[src/rtl/ka_split_sched_93bit_pkg.sv]
// Shared constants for the 93-bit GF(2) Karatsuba front end: widths,
// sub-product selectors and scheduler state encoding.
package ka93_defs;

    localparam int N  = 93;
    localparam int HL = 47;
    localparam int HH = N - HL;
    localparam int PW = 2 * HL - 1;

    localparam logic [1:0] SEL_LO  = 2'd0;
    localparam logic [1:0] SEL_HI  = 2'd1;
    localparam logic [1:0] SEL_MID = 2'd2;

    localparam logic [1:0] IDLE = 2'd0;
    localparam logic [1:0] RUN  = 2'd1;
    localparam logic [1:0] OUT  = 2'd2;

    // High half zero-extended to the sub-operand width.
    function automatic logic [HL-1:0] hi_ext(input logic [N-1:0] x);
        return {1'b0, x[N-1:HL]};
    endfunction

endpackage

[src/rtl/ka_operand_split_93bit.sv]
// Combinational operand selector: picks lo, hi or lo^hi of both operands
// for the requested Karatsuba sub-product.
module ka_operand_split_93bit
    import ka93_defs::*;
(
    input  logic [N-1:0]  a,
    input  logic [N-1:0]  b,
    input  logic [1:0]    sel,
    output logic [HL-1:0] sub_a,
    output logic [HL-1:0] sub_b
);

    logic [HL-1:0] lo_a, lo_b, hi_a, hi_b;

    assign lo_a = a[HL-1:0];
    assign lo_b = b[HL-1:0];
    assign hi_a = hi_ext(a);
    assign hi_b = hi_ext(b);

    always_comb begin
        sub_a = '0;
        sub_b = '0;
        case (sel)
            SEL_LO: begin
                sub_a = lo_a;
                sub_b = lo_b;
            end
            SEL_HI: begin
                sub_a = hi_a;
                sub_b = hi_b;
            end
            SEL_MID: begin
                sub_a = lo_a ^ hi_a;
                sub_b = lo_b ^ hi_b;
            end
            default: begin
                sub_a = '0;
                sub_b = '0;
            end
        endcase
    end

endmodule

[src/rtl/ka_split_sched_93bit.sv]
// Karatsuba front end: issues LO, HI, MID sub-products to a shared
// multiplier, collects the in-order results and presents the product triple.
module ka_split_sched_93bit
    import ka93_defs::*;
(
    input  logic          clk,
    input  logic          rst_n,
    input  logic          in_valid,
    output logic          in_ready,
    input  logic [N-1:0]  in_a,
    input  logic [N-1:0]  in_b,
    output logic          sub_valid,
    input  logic          sub_ready,
    output logic [HL-1:0] sub_a,
    output logic [HL-1:0] sub_b,
    output logic [1:0]    sub_sel,
    input  logic          prod_valid,
    input  logic [PW-1:0] prod_data,
    output logic          out_valid,
    input  logic          out_ready,
    output logic [PW-1:0] out_p_lo,
    output logic [PW-1:0] out_p_mid,
    output logic [PW-1:0] out_p_hi,
    output logic          err
);

    logic [1:0]    state;
    logic [1:0]    iss_cnt;
    logic [1:0]    rcv_cnt;
    logic [N-1:0]  op_a;
    logic [N-1:0]  op_b;
    logic [PW-1:0] p_lo;
    logic [PW-1:0] p_hi;
    logic [PW-1:0] p_mid;

    logic          iss_hs;
    logic [2:0]    iss_eff;
    logic          prod_ok;
    logic [1:0]    sel_cur;
    logic [HL-1:0] split_a;
    logic [HL-1:0] split_b;

    assign in_ready  = (state == IDLE);
    assign out_valid = (state == OUT);
    assign sub_valid = (state == RUN) && (iss_cnt < 2'd3);
    assign iss_hs    = sub_valid && sub_ready;

    // A product is legal only if its request has been (or is being) issued.
    assign iss_eff = {1'b0, iss_cnt} + {2'b00, iss_hs};
    assign prod_ok = (state == RUN) && ({1'b0, rcv_cnt} < iss_eff);

    // Outside an active request the issue bus is parked at zero / LO.
    assign sel_cur = sub_valid ? iss_cnt : SEL_LO;
    assign sub_sel = sel_cur;
    assign sub_a   = sub_valid ? split_a : '0;
    assign sub_b   = sub_valid ? split_b : '0;

    ka_operand_split_93bit u_split (
        .a     (op_a),
        .b     (op_b),
        .sel   (sel_cur),
        .sub_a (split_a),
        .sub_b (split_b)
    );

    assign out_p_lo  = p_lo;
    assign out_p_hi  = p_hi;
    assign out_p_mid = p_mid;

    always_ff @(posedge clk or negedge rst_n) begin
        if (!rst_n) begin
            state   <= IDLE;
            iss_cnt <= 2'd0;
            rcv_cnt <= 2'd0;
            op_a    <= '0;
            op_b    <= '0;
            p_lo    <= '0;
            p_hi    <= '0;
            p_mid   <= '0;
        end else begin
            case (state)
                IDLE: begin
                    if (in_valid) begin
                        op_a    <= in_a;
                        op_b    <= in_b;
                        iss_cnt <= 2'd0;
                        rcv_cnt <= 2'd0;
                        state   <= RUN;
                    end
                end
                RUN: begin
                    if (iss_hs)
                        iss_cnt <= iss_cnt + 2'd1;
                    if (prod_valid && prod_ok) begin
                        rcv_cnt <= rcv_cnt + 2'd1;
                        case (rcv_cnt)
                            2'd0:    p_lo <= prod_data;
                            2'd1:    p_hi <= prod_data;
                            default: begin
                                // Middle term of the Karatsuba recombination.
                                p_mid <= prod_data ^ p_lo ^ p_hi;
                                state <= OUT;
                            end
                        endcase
                    end
                end
                OUT: begin
                    if (out_ready)
                        state <= IDLE;
                end
                default: state <= IDLE;
            endcase
        end
    end

    always_ff @(posedge clk or negedge rst_n) begin
        if (!rst_n)
            err <= 1'b0;
        else if (prod_valid && !prod_ok)
            err <= 1'b1;
    end

endmodule

[config.mk]
export PLATFORM = ihp-sg13g2
export DESIGN_NAME = ka_split_sched_93bit
export DESIGN_NICKNAME = d
export VERILOG_FILES = /design/src/rtl/ka_split_sched_93bit_pkg.sv /design/src/rtl/ka_operand_split_93bit.sv /design/src/rtl/ka_split_sched_93bit.sv
export SDC_FILE = /design/constraint.sdc
export NUM_CORES = 1
export LEC_CHECK = 0
export BUFFER_PORTS_ARGS = -buffer_cell sg13g2_buf_2
export CAP_MARGIN = 20
export CORE_ASPECT_RATIO = 1.1
export CORE_MARGIN = 25
export CORE_UTILIZATION = 40
export DETAILED_ROUTE_END_ITERATION = 10
export PLACE_DENSITY_LB_ADDON = 0.08
export SYNTH_ARGS = -nofsm -noshare
export SYNTH_HDL_FRONTEND = slang
export SYNTH_SLANG_ARGS = --single-unit
[constraint.sdc]
create_clock -name clk -period 2.21 [get_ports clk]
set_clock_uncertainty 0.15 [all_clocks]
set_input_delay 0.221 -clock clk [delete_from_list [all_inputs] [get_ports clk]]
set_output_delay 0.221 -clock clk [all_outputs]
set_load 0.02 [all_outputs]
==> results.cfg, run 1 <==
[timing]
setup_tns_ns = 0
drv_fanout = 1
post-route-min-period_ns = 2.048
max_freq_mhz = 488.2
final-setup-viol-count = 0
rsz0062_at_grt = no
timing.final.crit_share = 0.9268
slew_headroom = 0.7288
fin_ws_ns = 0.1617
max_slew.worst_pin.slew_ns = 0.6799
hold_viol = 0
hold_slack_ns = 0.1274
slew_violations = 0

[global_route]
antenna_found_initial = 1
grt.total_usage = 0.1027
grt_pass1_vias = 20080
overflow = 0
grt_pass1_wl_microns = 162600
grt_max_degree = 17

[clock_network]
numClockSinks = 472
postCtsSetupRepairBufs = 0
clock-root-buffer = buf_16
cts.reportedPaths.clkPinSlew_ns = 0.02
numCtsBuffers = 76
clock_latency_ns = 0.33
cts_buffer_depth = 3
htreeDepth = 4
cts_tree = built

[yosys]
ys_ff_latch = 472
ys_types = 27
avgSynthCellArea_sq_um = 21.78
netlist_instances = 1940
synthFlopType = dfrbpq_1
synth_nets = 2225
syn-cell-area_sq_um = 42260
ys_seq_area_frac = 0.5471
yosys_warnings = 1

[setup_path]
path_class = flip-flop to output port
worstPathArrival_ns = 1.68
crit_path_end_kind = output port
crit_fanout = 8
crit_path_start_kind = flip-flop
crit_required_ns = 1.84

[die]
die_w_microns = 359.9
die_area_sq_um = 140700
die-height_microns = 390.9
io_pins = 664
core_area_sq_um = 104000
initial_core_util = 0.4064
taps = 0
rows = 89

[power]
p_per_area_nw_per_um2 = 773.8
worst_ir_drop_vdd_mv = 14.37
p_leak_nw = 3452

[outcome]
violations = fanout limit
status = finished with violations

[detailed_routing]
vias_per_cell = 5.794
drc = 0
drtAntennaViolNets = 0
vias = 18100
wl_per_cell_microns = 36.66
routed_wl_microns = 114500
drtIter0Drc = 890
firstDrtPassIters = 4

[final_layout]
syn_to_final_growth_pct = 35.05
antenna_cells = 0
final_cell_mix = buf_2, dfrbpq_1, mux2_1
drive_gt1_frac = 0.2548
nets = 3406
stdcell_count = 3124
nFillCells = 5351
final_common_cell = buf_2
final_core_util = 0.5488

[place]
port_buffers = 663
place_ws_ns = 0.2308
dp_hpwl_microns = 91870
post-place-cells = 2760
gp_congestion = 0.6200

[hold_path]
hp-class = flip-flop to flip-flop

[job]
maxCapViolations = 0
[state kept, by name, indices dropped and copies added, names as in the netlist]
name / flops
out_p_lo: 93
state: 2
op_a: 93
rcv_cnt: 2
out_p_mid: 93
op_b: 93
err: 1
out_p_hi: 93
iss_cnt: 2
[power by group]
part / switching, W / internal [W] / total (W)
Sequential: 0.00246 / 0.0173 / 0.0198
Combinational: 0.00830 / 0.00811 / 0.0164
Clock: 0.00264 / 0.00532 / 0.00797
Total: 0.0134 / 0.0308 / 0.0442
[synthesized netlist by cell type (2+ instances only)]
master,number,area [sq um]
dfrbpq_1,472,23120
mux2_1,463,8401
a21oi_1,187,1696
nand2_1,102,740.3
o21ai_1,101,916.3
nand2b_1,95,861.8
nor2_1,95,689.5
xnor2_1,93,1350
xor2_1,93,1350
nand3b_1,92,1168
buf_2,35,317.5
buf_4,34,493.5
buf_8,30,707.6
buf_1,23,166.9
nand3_1,6,54.43
a21o_1,2,25.40
and2_1,2,18.14
inv_1,2,10.89
inv_2,2,14.52
nand4_1,2,21.77
nor2_2,2,21.77
nor2b_1,2,18.14
[per-stage QoR]
| step | power (W) | instance area [sq um] |
|---|---|---|
| 6_report | 0.04416 | 57070 |
| 5_1_grt | 0.04624 | 57070 |
| 4_1_cts | 0.04431 | 57050 |
| 3_5_place_dp | 0.03592 | 48760 |
| 3_3_place_gp | 0.03569 | 48760 |
| 2_1_floorplan | 0.02979 | 42260 |
[cell type report]
| type | instances | area (sq um) | area share |
|---|---|---|---|
| Inverter | 4 | 25.40 | 0.0004451 |
| Sequential cell | 472 | 23120 | 0.4051 |
| Multi-Input combinational cell | 1341 | 17380 | 0.3046 |
| Timing Repair Buffer | 1226 | 12870 | 0.2255 |
| Clock buffer | 81 | 3674 | 0.06438 |
[layer usage]
layer   share of wire  vias up  routed length (microns)  GRT usage
Metal1              -     9478                        -          -
Metal2           0.44     8466                    50580     0.2049
Metal3           0.55      157                    63150     0.2041
Metal4         0.0069        0                      790  0.0007405
Metal5              0        -                        0          0
[worst max-delay path: stages (launching register included)]
cell and delay [ns]:
dfrbpq_1 0.25, buf_2 0.17, buf_1 0.22, buf_1 0.24, nand3b_1 0.13, a21oi_1 0.10
a21oi_1 0.05, nor2_1 0.08, buf_2 0.12
[final timing paths]
| path | slack (ns) | to | cells after the start | from |
|---|---|---|---|---|
| worst max-delay path | 0.16 | sub_a[40] | 8 | iss_cnt[1]$_DFFE_PN0P_ |
| min in group asynchronous | 0.23 | op_a[82]$_DFFE_PN0P_ | 2 | rst_n |
| worst max register to register | 0.31 | out_p_hi[36]$_DFFE_PN0P_ | 5 | state[0]$_DFFE_PN0P_ |
| worst min register to register | 0.13 | out_p_mid[28]$_DFFE_PN0P_ | 2 | out_p_mid[28]$_DFFE_PN0P_ |
| worst min-delay path | 0.13 | out_p_mid[28]$_DFFE_PN0P_ | 2 | out_p_mid[28]$_DFFE_PN0P_ |
| max in group asynchronous | 1.02 | op_b[11]$_DFFE_PN0P_ | 4 | rst_n |
[cells by family after synthesis]
kind of cell	count (synthesis)	share of synthesized area
compound gates	290	0.06242
xor+xnor	186	0.06388
buf+inv	127	0.04156
flops	472	0.5471
mux	463	0.1988
simple gates	402	0.08621
[timing repair]
item                                   in CTS  in global routing
hold buffers                              283                  0
setup endpoints to repair                   0                 28
endpoints found under the hold margin     470                  0
resized for setup                           0                 11
No activity file was read; power rests on OpenSTA's default activity.
==> run 2: changes to the inputs <==
--- a/config.mk
+++ b/config.mk
@@ -12,6 +12,8 @@
 export CORE_UTILIZATION = 40
 export DETAILED_ROUTE_END_ITERATION = 10
 export PLACE_DENSITY_LB_ADDON = 0.08
+export RECOVER_POWER = 50
 export SYNTH_ARGS = -nofsm -noshare
 export SYNTH_HDL_FRONTEND = slang
 export SYNTH_SLANG_ARGS = --single-unit
+export TNS_END_PERCENT = 20
==> results.cfg, run 2 (synthesis results as in run 1) <==
[outcome]
status = finished with violations
violations = fanout limit

[place]
dpl_cell_area_sq_um = 48760
place_ws_ns = 0.2308
dp_hpwl_microns = 91870
gp_congestion = 0.6200
port_buffers = 663

[final_layout]
nFillCells = 5486
final_common_cell = buf_1
final_core_util = 0.5440
finalInstanceArea_sq_um = 56570
final_cell_mix = buf_1, dfrbpq_1, mux2_1
multi_input_area_sq_um = 17380
register_area_sq_um = 23120
syn_to_final_growth_pct = 33.87
antenna_cells = 0
nets = 3406
drive_gt1_frac = 0.1706

[timing]
slew_violations = 0
post-route-min-period_ns = 2.063
max_slew.worst_pin.slew_ns = 0.6729
hold_viol = 0
final-setup-viol-count = 0
hold_slack_ns = 0.1255
fin_ws_ns = 0.1467
slew_headroom = 0.7316
timing.final.crit_share = 0.9336
rsz0062_at_grt = yes
drv_fanout = 1
max_freq_mhz = 484.7

[setup_path]
worstPathCellList = buf_8 -> buf_4 -> buf_1 -> buf_1 -> mux2_1 -> a21oi_1 -> nor2_1 -> buf_2
timing.rr.end = out_p_hi[36]$_DFFE_PN0P_
crit_path_end_kind = output port
regToRegSetupSlack_ns = 0.32
r2r-start = state[0]$_DFFE_PN0P_
crit_fanout = 8
slowest_stage = dfrbpq_1
crit_required_ns = 1.84
worstRegToRegCells = 5
crit_path_start_kind = flip-flop
slowest_delay_ns = 0.25
cp_common_cell = buf_1
worstPathArrival_ns = 1.69
path_class = flip-flop to output port

[global_route]
overflow = 0
grt.total_usage = 0.1027
antenna_found_initial = 1
grt_max_degree = 17
grt_pass1_vias = 20080
grt_pass1_wl_microns = 162600

[hold_path]
hp-class = flip-flop to flip-flop
hold_depth = 2
hold_end = out_p_mid[30]$_DFFE_PN0P_
min_from = out_p_mid[30]$_DFFE_PN0P_

[clock_network]
numCtsBuffers = 76
cts.reportedPaths.clkPinSlew_ns = 0.02
clock-root-buffer = buf_16
cts_buffer_depth = 3
postCtsSetupRepairBufs = 0
clock_latency_ns = 0.33
numClockSinks = 472
cts_tree = built
htreeDepth = 4

[detailed_routing]
metal3_length_microns = 62870
routed_wl_microns = 114000
vias_per_cell = 5.794
wl_per_cell_microns = 36.48
drtAntennaViolNets = 0
route.metal4.wl_microns = 784
wl_metal2_microns = 50310
firstDrtPassIters = 4
drtIter0Drc = 892
vias = 18100
drc = 0

[die]
die-height_microns = 390.9
taps = 0
die_w_microns = 359.9
die_area_sq_um = 140700
core_area_sq_um = 104000
rows = 89
io_pins = 664
initial_core_util = 0.4064

[power]
worst_ir_drop_vdd_mv = 20.45
p_per_area_nw_per_um2 = 771.8
p_leak_nw = 3446

[job]
maxCapViolations = 0
==> run 2: cell types whose count changed in the layout (fill, tap and decap cells not counted) <==
cell   delta
buf_4     -1
buf_2   -261
buf_8     -1
buf_1   +263
==> run 2: worst max-delay path, delay by kind of cell, from the launching register on <==
family / cells / cell delay [ns]
buf+inv: 5 / 0.77
flops: 1 / 0.25
mux: 1 / 0.20
compound gates: 1 / 0.10
simple gates: 1 / 0.06
==> run 2: cell type report <==
type	instances	area share
clock buffers	81	0.06494
multi-input cells	1341	0.3072
inverters	4	0.0004490
flip-flops and latches	472	0.4087
repair buffers	1226	0.2187
==> run 2: repair_timing <==
| action | 4_1_cts | 5_1_grt |
|---|---|---|
| hold buffers | 283 | 0 |
| setup endpoints to repair | 0 | 28 |
| gates resized for setup | 0 | 10 |
| hold endpoints to repair | 470 | 0 |
==> run 2: worst max-delay path by stage <==
| stage | startpoint | endpoint | slack [ns] | depth (start not counted) |
|---|---|---|---|---|
| global placement | prod_valid | out_p_hi[56]$_DFFE_PN0P_ | 0.29 | 6 |
| detailed placement | state[0]$_DFFE_PN0P_ | out_p_hi[59]$_DFFE_PN0P_ | 0.23 | 5 |
| global route | iss_cnt[0]$_DFFE_PN0P_ | sub_b[11] | -0.0006 | 8 |
| floorplan | iss_cnt[0]$_DFFE_PN0P_ | sub_a[10] | 1.0 | 6 |
| finish | iss_cnt[0]$_DFFE_PN0P_ | sub_b[11] | 0.15 | 8 |
| CTS | iss_cnt[1]$_DFFE_PN0P_ | sub_b[31] | 0.03 | 9 |
==> run 2: where the power goes <==
| part | total [W] | internal, W | switching [W] |
|---|---|---|---|
| logic | 0.0160 | 0.00767 | 0.00828 |
| registers | 0.0197 | 0.0173 | 0.00241 |
| clock network | 0.00797 | 0.00532 | 0.00264 |
==> run 2: per-layer routing <==
metal   track usage  share of wire
Metal4    0.0007405         0.0069
Metal2       0.2049           0.44
Metal3       0.2041           0.55
Metal5            0              0
==> run 2: metrics by stage <==
step / cells / setup TNS [ns] / power [W]
after floorplan: 1940 / 0 / 0.02979
after global placement: 2760 / 0 / 0.03569
after detailed placement: 2760 / 0 / 0.03592
after CTS: 3124 / 0 / 0.04431
after global routing: 3124 / -0.0005838 / 0.04577
final: 3124 / 0 / 0.04366
==> run 3: changes to the inputs <==
--- a/config.mk
+++ b/config.mk
@@ -5,6 +5,7 @@
 export SDC_FILE = /design/constraint.sdc
 export NUM_CORES = 1
 export LEC_CHECK = 0
+export ABC_AREA = 1
 export BUFFER_PORTS_ARGS = -buffer_cell sg13g2_buf_2
 export CAP_MARGIN = 20
 export CORE_ASPECT_RATIO = 1.1
==> results.cfg, run 3 <==
[place]
dp_hpwl_microns = 94340
gp_congestion = 0.6327
post-place-cells = 3018
dpl_cell_area_sq_um = 48040
port_buffers = 663

[yosys]
avgSynthCellArea_sq_um = 19.21
netlist.area_leader.share = 0.5530
syn-cell-area_sq_um = 41820
synth_most_common_cell = dfrbpq_1
synth_commonest_cells = dfrbpq_1, nand2_1, inv_1
ys_ff_latch = 472
synth_nets = 2462
netlist_instances = 2177
synthFlopType = dfrbpq_1
yosys.area.top_type = dfrbpq_1
synth.area.top_cells = dfrbpq_1, mux2_1, xnor2_1, nand2_1, o21ai_1
ys_seq_area_frac = 0.5530
ys_types = 26
yosys_warnings = 1

[power]
p_seq_frac = 0.464
worst_ir_drop_vdd_mv = 18.30
intPower_w = 0.02866
clockPowerShare = 0.190
p_per_area_nw_per_um2 = 744.2
p_leak_nw = 3392
switchingPower_w = 0.01323
power.share.combinational = 0.346
swShare = 0.3159

[final_layout]
finalInstanceArea_sq_um = 56290
register_area_sq_um = 23130
final_common_cell = buf_2
antenna_cells = 0
nets = 3685
stdcell_count = 3403
multi_input_area_sq_um = 15280
syn_to_final_growth_pct = 34.61
nFillCells = 5611
final_cell_mix = buf_2, buf_1, dfrbpq_1
drive_gt1_frac = 0.1989

[detailed_routing]
drtAntennaViolNets = 0
vias_per_cell = 5.766
drc = 0
firstDrtPassIters = 5
wl_per_cell_microns = 34.22
drtIter0Drc = 940
routed_wl_microns = 116400
vias = 19620

[global_route]
grt.total_usage = 0.1062
overflow = 0
grt_pass1_vias = 20990
grt_pass1_wl_microns = 168400
antenna_found_initial = 0
grt_max_degree = 17

[setup_path]
slowest_delay_ns = 0.20
critical_path_buf_inv_count = 7
crit_required_ns = 1.84
regToRegSetupSlack_ns = 0.15
worstRegToRegCells = 24
timing.rr.end = iss_cnt[1]$_DFFE_PN0P_
crit_path_end_kind = output port
path_class = flip-flop to output port
crit_end = sub_b[6]
r2r-start = state[1]$_DFFE_PN0P_
worstPathCellList = inv_2 -> nand2_2 -> nor2_2 -> inv_2 -> o21ai_1 -> buf_1 -> buf_8 -> buf_2 -> buf_2 -> a22oi_1 -> nor3_1 -> buf_2
cp_common_cell = buf_2
worstPathArrival_ns = 1.70
cp_num_cells = 12
cpLargestDelayFamily = buffers and inverters
crit_path_start_kind = flip-flop
crit_fanout = 8
slowest_stage = dfrbpq_2
crit_path_start = state[1]$_DFFE_PN0P_

[die]
die_area_sq_um = 139400
core_area_sq_um = 103500
initial_core_util = 0.4040
io_pins = 664
die-height_microns = 389.1
rows = 89
taps = 0
die_w_microns = 358.3

[timing]
drv_fanout = 1
max_slew.worst_pin.slew_ns = 0.3382
hold_viol = 0
timing.final.crit_share = 0.9386
slew_headroom = 0.8651
rsz0062_at_grt = yes
max_freq_mhz = 482.1
final-setup-viol-count = 0
post-route-min-period_ns = 2.074
setup_tns_ns = 0
slew_violations = 0

[clock_network]
cts_tree = built
clock-root-buffer = buf_16
cts.reportedPaths.clkPinSlew_ns = 0.02
clock_latency_ns = 0.34
htreeDepth = 4
numCtsBuffers = 76
numClockSinks = 472
cts_buffer_depth = 3

[hold_path]
hold_depth = 5
hp-class = input port to flip-flop

[outcome]
status = finished with violations
violations = fanout limit

[job]
maxCapViolations = 0
==> run 3: cell types whose count changed after synthesis, moves of 92 or more <==
| cell | previous run | this run |
|---|---|---|
| a21oi_1 | 187 | 2 |
| a22oi_1 | 0 | 92 |
| and4_1 | 0 | 92 |
| inv_1 | 2 | 196 |
| mux2_1 | 463 | 186 |
| nand2_1 | 102 | 350 |
| nand2b_1 | 95 | 1 |
| nand3b_1 | 92 | 0 |
| nand4_1 | 2 | 94 |
| o21ai_1 | 101 | 195 |
| xnor2_1 | 93 | 186 |
| xor2_1 | 93 | 0 |
==> run 3: worst min path at each step <==
stage	slack (ns)	end	start
2_1_floorplan	0.15	op_a[46]$_DFFE_PN0P_	op_a[46]$_DFFE_PN0P_
3_3_place_gp	0.13	err$_DFFE_PN0P_	err$_DFFE_PN0P_
3_5_place_dp	0.13	err$_DFFE_PN0P_	err$_DFFE_PN0P_
4_1_cts	0.06	iss_cnt[1]$_DFFE_PN0P_	sub_ready
5_1_grt	0.14	iss_cnt[1]$_DFFE_PN0P_	sub_ready
6_report	0.12	iss_cnt[1]$_DFFE_PN0P_	sub_ready
==> run 3: metal layers <==
metal	vias up	GRT usage	wire length (microns)
Metal4	6	0.0007460	1368
Metal5	-	0.0004906	158
Metal3	255	0.2088	63180
Metal1	10240	-	-
Metal2	9122	0.2139	51730
==> run 3: cell type report <==
type / instances / share of cell area
clock buffers: 81 / 0.06527
inverters: 199 / 0.01940
multi-input cells: 1343 / 0.2715
repair buffers: 1308 / 0.2330
flip-flops and latches: 472 / 0.4108
==> run 3: what timing repair did <==
action,CTS,global route
cloned,0,0
pin swaps,1,2
gates resized for setup,14,39
hold buffers,282,0
hold endpoints to repair,417,0
setup endpoints to repair,33,92
setup buffers,20,5
==> run 3: tightest hold or removal path: stages <==
cell and delay, ns:
buf_2 0.07, inv_1 0.04, o21ai_1 0.13, nand2_2 0.05, o21ai_1 0.04
==> run 3: kinds of logic after synthesis <==
family / share of synthesized area
AOI/OAI and AO/OA: 0.06730
xor gates and xnor gates: 0.06457
buffers and inverters: 0.08466
DFF: 0.5530
muxes: 0.08071
and+or+nand+nor: 0.1498
==> run 3: metrics by stage <==
stage | utilization | hold WS [ns] | worst slack [ns] | power (W)
final | 0.5438 | 0.1213 | 0.1357 | 0.04190
after global routing | 0.5438 | 0.1446 | -0.04162 | 0.04395
after CTS | 0.5462 | 0.06057 | 0.0005819 | 0.04223
after detailed placement | 0.4641 | 0.1295 | 0.2448 | 0.03370
after global placement | 0.4640 | 0.1268 | 0.3101 | 0.03350
after floorplan | - | 0.1470 | 0.6759 | 0.02784
==> run 3: power by group through the flow <==
stage               logic (W)  clock network [W]  registers (W)
global placement       0.0140                  0         0.0195
CTS                    0.0147            0.00806         0.0195
global route           0.0158            0.00837         0.0198
detailed placement     0.0142                  0         0.0195
floorplan             0.00783                  0         0.0200
finish                 0.0145            0.00796         0.0194
